==> config.mk <==
export PLATFORM = asap7
export DESIGN_NAME = xor_parity_serializer
export DESIGN_NICKNAME = d
export VERILOG_FILES = /design/src/rtl/xor_parity_serializer.sv
export SDC_FILE = /design/constraint.sdc
export NUM_CORES = 1
export LEC_CHECK = 0
export BUFFER_PORTS_ARGS = -buffer_cell BUFx2_ASAP7_75t_R
export CAP_MARGIN = 10
export CORE_MARGIN = 2
export CORE_UTILIZATION = 30
export CORNER = TC
export DETAILED_ROUTE_END_ITERATION = 7
export PLACE_DENSITY = 0.53
export SLEW_MARGIN = 30
export SYNTH_ARGS = -nofsm -noshare
export SYNTH_HDL_FRONTEND = slang
export SYNTH_SLANG_ARGS = --single-unit
==> constraint.sdc <==
# times in ps, capacitances in fF
create_clock -name clk -period 255 [get_ports clk]
set_input_delay 25.5 -clock clk [delete_from_list [all_inputs] [get_ports clk]]
set_output_delay 25.5 -clock clk [all_outputs]
set_load 1 [all_outputs]
==> src/rtl/xor_parity_serializer.sv <==
// Parity-protected serialiser: shifts a parallel word out LSB first, then
// appends the running XOR of its bits (inverted when PARITY_ODD is set).
module xor_parity_serializer #(
  parameter int WIDTH      = 8,
  parameter bit PARITY_ODD = 1'b0
) (
  input  logic             clk,
  input  logic             rst,
  input  logic [WIDTH-1:0] din,
  input  logic             din_valid,
  output logic             din_ready,
  output logic             sout,
  output logic             sout_valid,
  output logic             sout_last
);

  localparam int CW = $clog2(WIDTH + 1);
  localparam logic [CW-1:0] CNT_LAST = CW'(WIDTH - 1);

  typedef enum logic [1:0] {
    IDLE,
    DATA,
    PARITY
  } state_t;

  state_t           state;
  state_t           state_nx;
  logic [WIDTH-1:0] shreg;
  logic             acc;
  logic [CW-1:0]    cnt;
  logic             can_accept;
  logic             accept;

  // Acceptance depends only on registered state; din_valid merely qualifies it.
  always_comb begin
    can_accept = (state == IDLE) || (state == PARITY);
    accept     = din_valid && can_accept;
  end

  always_ff @(posedge clk or posedge rst) begin
    if (rst) begin
      state <= IDLE;
    end else begin
      state <= state_nx;
    end
  end

  always_comb begin
    state_nx = state;
    case (state)
      IDLE:    if (accept) state_nx = DATA;
      DATA:    if (cnt == CNT_LAST) state_nx = PARITY;
      PARITY:  state_nx = accept ? DATA : IDLE;
      default: state_nx = IDLE;
    endcase
  end

  always_ff @(posedge clk or posedge rst) begin
    if (rst) begin
      shreg <= '0;
      acc   <= 1'b0;
      cnt   <= '0;
    end else if (accept) begin
      shreg <= din;
      acc   <= PARITY_ODD;
      cnt   <= '0;
    end else if (state == DATA) begin
      acc   <= acc ^ shreg[0];
      shreg <= shreg >> 1;
      cnt   <= cnt + 1'b1;
    end
  end

  // rst gates the outputs so din_ready stays low for the whole reset pulse.
  always_comb begin
    din_ready  = 1'b0;
    sout       = 1'b0;
    sout_valid = 1'b0;
    sout_last  = 1'b0;
    if (!rst) begin
      case (state)
        IDLE: begin
          din_ready = 1'b1;
        end
        DATA: begin
          sout       = shreg[0];
          sout_valid = 1'b1;
        end
        PARITY: begin
          sout       = acc;
          sout_valid = 1'b1;
          sout_last  = 1'b1;
          din_ready  = 1'b1;
        end
        default: begin
          din_ready = 1'b0;
        end
      endcase
    end
  end

endmodule

==> impl_metrics.env, run 1 <==
export IMPL_status="complete, no violations"
export IMPL_min_period_over_period=0.978
export IMPL_grt_max_degree=18
export IMPL_hp_class="in -> async"
export IMPL_rr_worst_depth=4
export IMPL_timing_fmax_ghz=4.01
export IMPL_syn_area_um2=12.2
export IMPL_critical_path_cell_count=4
export IMPL_final_cells=161
export IMPL_fp_dieH_um=10.4
export IMPL_criticalPathCategory="reg -> out"
export IMPL_wl_m3_um=129
export IMPL_postCtsHoldBufs=0
export IMPL_syn_inst=80
export IMPL_synth_seq_area_share=0.467
export IMPL_rsz0062_at_grt="true"
export IMPL_num_fill_cells=211
export IMPL_tightestPinTransition_ps=94.8
export IMPL_power_total_uw=357
export IMPL_multi_input_area_um2=5.32
export IMPL_cp_num_buf_inv=2
export IMPL_hold_violations=0
export IMPL_route_m4_wl_um=10
export IMPL_crit_path_top_delay_cell="DFFASRHQNx1"
export IMPL_reg2reg_slack_ps=55
export IMPL_slew_headroom=0.704
export IMPL_core_area_um2=39.2
export IMPL_routedWlPerCell_um=1.51
export IMPL_grt_usage=0.0288
export IMPL_worstPathRequired_ps=230
export IMPL_peakVddDrop_v=0.00433
export IMPL_power_density_mw_per_mm2=22800
export IMPL_crit_chain="BUFx4f > OR3x1 > AOI21x1 > BUFx2"
export IMPL_grt_overflow=0
export IMPL_r2r_start="state[0]"
export IMPL_arrival_ps=224
export IMPL_regArea_um2=5.69
export IMPL_clock_sinks=15
export IMPL_hpwl_um=192
export IMPL_io_buffer_count=14
export IMPL_synth_warnings=1
export IMPL_nNetsFinal=127
export IMPL_power_leakage_nw=9.50
export IMPL_drt_iter0_drc=29
export IMPL_die_x_um=10.4
export IMPL_cts_root_buf="BUFx2"
export IMPL_synth_cell_types=24
export IMPL_insertion_delay_ps=43
export IMPL_drt_wl_total_um=243
export IMPL_wl_m2_um=86
export IMPL_grt_pass1_wl_um=391
export IMPL_reg2reg_to="shreg[6]"
export IMPL_setup_viol=0
export IMPL_rows=23
export IMPL_drt_pass1_iterations=2
export IMPL_ios=15
export IMPL_path_max_fanout=17
export IMPL_gp_congestion=0.468
export IMPL_fin_setup_tns_ps=0
export IMPL_post_route_util=0.398
export IMPL_clock_path_buffers=2
export IMPL_drc=0
export IMPL_die_area_um2=108
export IMPL_grt_pass1_vias=866
export IMPL_cts_tree="done"
export IMPL_layout_common_cells="BUFx2 (18), DFFASRHQNx1 (15), TIEHIx1 (15)"
export IMPL_numCtsBuffers=3
export IMPL_end_kind="output port"
export IMPL_cts_clk_slew_worst_paths_ps=27
export IMPL_vias=871
export IMPL_crit_family="flip-flops"
export IMPL_htree_levels=1
export IMPL_slowest_delay_ps=71
export IMPL_ys_ff_latch=15
export IMPL_maxCapViolCount=0
export IMPL_avgSynthCellArea_um2=0.152
export IMPL_drv_slew=0
export IMPL_initial_core_util=0.310
export IMPL_ant_nets=0
export IMPL_dp_cells=154
export IMPL_routed_via_density=5.41
export IMPL_diodes=0
export IMPL_fin_crit_ps=249
export IMPL_area_growth_pct=28.4
export IMPL_finClkSkew_ps=3.35
export IMPL_layout_drive_gt1_share=0.365
export IMPL_layout_commonest_cell="BUFx2"
export IMPL_start_kind="flop"
==> cell type report <==
class / instances / area share
multi-input cells: 46 / 0.340
repair buffers: 21 / 0.106
tie cells: 15 / 0.0420
inverters: 14 / 0.0429
well taps: 46 / 0.0858
clock buffers: 4 / 0.0187
flip-flops and latches: 15 / 0.364
==> cell usage after synthesis <==
library cell	n	area share
AO221x2	5	0.066
OR3x1	4	0.029
AO21x1	4	0.029
OAI21x1	1	0.0096
AND3x1	11	0.079
OR5x1	1	0.0096
BUFx6f	2	0.024
BUFx3	1	0.0072
AO32x1	1	0.0096
OA31x2	1	0.018
AND4x1	1	0.0084
AOI21x1	2	0.019
NOR2x1	2	0.014
AO31x2	3	0.057
AO22x2	1	0.012
AOI221x1	1	0.017
INVx1	13	0.047
NAND2x1	2	0.014
TIEHIx1	1	0.0036
DFFASRHQNx1	15	0.47
BUFx2	1	0.0060
INVx5	1	0.0084
OA21x2	2	0.017
AND2x2	4	0.029
==> repair_timing <==
item | 4_1_cts | 5_1_grt
hold endpoints to repair | 0 | 0
resized for setup | 0 | 1
pin swaps | 0 | 0
endpoints found under the setup margin | 2 | 2
setup buffers | 3 | 0
==> report_power, final <==
group	leakage (nW)	internal, mW	switching (mW)
sequential	2.53	0.112	0.0193
clock	0.273	0.0160	0.0215
combinational	6.70	0.0966	0.0913
total	9.50	0.225	0.132
==> stage by stage <==
| step | hold WS, ps | setup WS (ps) | instance area, um^2 |
|---|---|---|---|
| 6_report | 0.672 | 5.57 | 15.6 |
| 5_1_grt | 1.26 | -2.25 | 15.6 |
| 4_1_cts | 1.19 | 3.91 | 15.6 |
| 3_5_place_dp | 53.1 | 40.3 | 15.0 |
| 3_3_place_gp | 54.0 | 43.2 | 15.0 |
| 2_1_floorplan | 37.9 | 61.6 | 12.8 |
==> metal layers <==
| metal | share of wire | global-route usage |
|---|---|---|
| M5 | 0.066 | 0.0163 |
| M3 | 0.53 | 0.0605 |
| M7 | 0 | 0 |
| M6 | 0 | 0 |
| M4 | 0.041 | 0.00997 |
| M2 | 0.35 | 0.0529 |
==> registers in the layout, indices dropped and copies added (netlist names) <==
register	flops
cnt	4
shreg	8
state	2
acc	1
==> how the worst max path moves through the flow <==
| stage | from | end | slack, ps |
|---|---|---|---|
| 6_report | state[0] | sout | 6 |
| 2_1_floorplan | state[0] | shreg[0] | 62 |
| 3_3_place_gp | state[1] | sout_valid | 43 |
| 3_5_place_dp | state[1] | sout_valid | 40 |
| 4_1_cts | state[0] | sout | 4 |
| 5_1_grt | state[0] | sout | -2 |
==> cells by family after synthesis <==
| logic type | share of synthesized area |
|---|---|
| buffers and inverters | 0.0922 |
| AO/OA/AOI/OAI | 0.254 |
| AND/OR/NAND/NOR | 0.183 |
| other | 0.00359 |
| flip-flops | 0.467 |
Note: power is estimated with default switching activity, not from simulation.
==> run 2, diff against run 1 <==
- CORE_MARGIN: 2 -> 1
==> run 2 against run 1 <==
Net effect: clock skew is 0.15 ps lower; critical path depth is 1 lower; largest cell class unchanged; largest power group unchanged; utilization is 0.78 points higher; design area is 2.0% higher; clock power is 2% higher; critical path type unchanged; global-route usage is 1.3 points higher; worst setup slack better by 4.2 ps; first-iteration DRC count is 38% lower; sequential share of layout area is 0.70 points lower; clock-buffer cell count stayed put.
==> impl_metrics.env, run 2 (synthesis results as in run 1) <==
export IMPL_crit_chain="AND2x2 > OA21x2 > BUFx2"
export IMPL_cts_root_buf="BUFx2"
export IMPL_drc=0
export IMPL_area_growth_pct=30.9
export IMPL_hold_violations=0
export IMPL_fin_crit_ps=245
export IMPL_cts_tree="done"
export IMPL_slew_headroom=0.696
export IMPL_start_kind="flop"
export IMPL_drt_pass1_iterations=4
export IMPL_grt_pass1_wl_um=351
export IMPL_slowest_delay_ps=86
export IMPL_drt_wl_total_um=226
export IMPL_grt_usage=0.0421
export IMPL_top_regs="shreg x8, cnt x4, state x2"
export IMPL_criticalPathCategory="reg -> out"
export IMPL_peakVddDrop_v=0.00473
export IMPL_path_max_fanout=8
export IMPL_largest_reg_flops=8
export IMPL_diodes=0
export IMPL_hp_class="in -> async"
export IMPL_initial_core_util=0.310
export IMPL_largest_register="shreg"
export IMPL_numCtsBuffers=3
export IMPL_timing_hold_ws_ps=0.332
export IMPL_power_total_uw=370
export IMPL_power_leakage_nw=9.86
export IMPL_die_area_um2=70.1
export IMPL_hpwl_um=177
export IMPL_insertion_delay_ps=43
export IMPL_fp_dieH_um=8.37
export IMPL_arrival_ps=220
export IMPL_setup_viol=0
export IMPL_fin_setup_tns_ps=0
export IMPL_die_x_um=8.37
export IMPL_io_buffer_count=14
export IMPL_drt_iter0_drc=18
export IMPL_vias=872
export IMPL_tightestPinTransition_ps=97.1
export IMPL_clock_path_buffers=2
export IMPL_rr_worst_depth=5
export IMPL_routed_via_density=5.32
export IMPL_nNetsFinal=130
export IMPL_clock_sinks=15
export IMPL_reg2reg_to="cnt[3]"
export IMPL_grt_max_degree=18
export IMPL_rsz0062_at_grt="false"
export IMPL_min_period_over_period=0.962
export IMPL_timing_fmax_ghz=4.08
export IMPL_layout_drive_gt1_share=0.390
export IMPL_end_kind="output port"
export IMPL_routedWlPerCell_um=1.38
export IMPL_maxCapViolCount=0
export IMPL_finClkSkew_ps=3.20
export IMPL_grt_pass1_vias=828
export IMPL_drv_slew=0
export IMPL_cts_clk_slew_worst_paths_ps=28
export IMPL_power_density_mw_per_mm2=23200
export IMPL_worstPathRequired_ps=230
export IMPL_core_area_um2=39.2
export IMPL_layout_common_cells="BUFx2 (18), DFFASRHQNx1 (15), TIEHIx1 (15)"
export IMPL_grt_overflow=0
export IMPL_reg2reg_slack_ps=50
export IMPL_htree_levels=1
export IMPL_crit_path_top_delay_cell="DFFASRHQNx1"
export IMPL_r2r_start="state[0]"
export IMPL_status="complete, no violations"
export IMPL_gp_congestion=0.471
export IMPL_ant_nets=0
export IMPL_layout_commonest_cell="BUFx2"
export IMPL_rows=23
export IMPL_ios=15
## run 2: cell count changes in the layout (fill, tap and decap cells not counted)
cell	before	now
INVx1	13	12
BUFx3	6	9
BUFx6f	0	1
BUFx4f	1	0
INVx2	0	1
## run 2: worst max path at each step
stage                     slack [ps]      from  cells after the start         end
final                             10  state[1]                      3  sout_valid
after global routing             0.6  state[1]                      3  sout_valid
after CTS                          4  state[0]                      4        sout
after detailed placement          42  state[1]                      3  sout_valid
after global placement            43  state[1]                      3  sout_valid
after floorplan                   62  state[0]                      3    shreg[0]
## run 2: per-stage QoR
stage	instances	cell area, um^2	worst slack (ps)	util
after global routing	164	15.9	0.578	0.406
after detailed placement	154	15.0	41.8	0.384
after CTS	160	15.5	3.67	0.395
after floorplan	94	12.8	61.6	-
after global placement	154	15.0	43.4	0.384
final	164	15.9	9.73	0.406
## run 2: report_power, final
group | switching [mW] | internal (mW)
sequential | 0.0214 | 0.112
clock | 0.0222 | 0.0160
combinational | 0.0905 | 0.107
total | 0.134 | 0.236
## run 2: area by class of cell
class / count / area (um^2)
Multi-Input combinational cell: 46 / 5.32
Inverter: 14 / 0.685
Fill cell: 202 / 23.3
Timing Repair Buffer: 24 / 1.95
Tap cell: 46 / 1.34
Sequential cell: 15 / 5.69
Clock buffer: 4 / 0.292
Tie cell: 15 / 0.656
## run 2: routing by layer
metal	track usage	routed length (um)
M2	0.0805	83
M3	0.0843	113
M4	0.0145	11
M5	0.0280	18
M6	0	0
M7	0	0
## run 2: repair_timing
item,CTS,global route
setup buffers,2,4
hold buffers,0,0
endpoints found under the setup margin,2,2
gates resized for setup,0,4
## run 2: critical path: cells and delay by family (launching register included)
family	cells	cell delay, ps
AO/OA/AOI/OAI	1	27
AND/OR/NAND/NOR	1	44
buffers and inverters	1	19
flip-flops	1	86
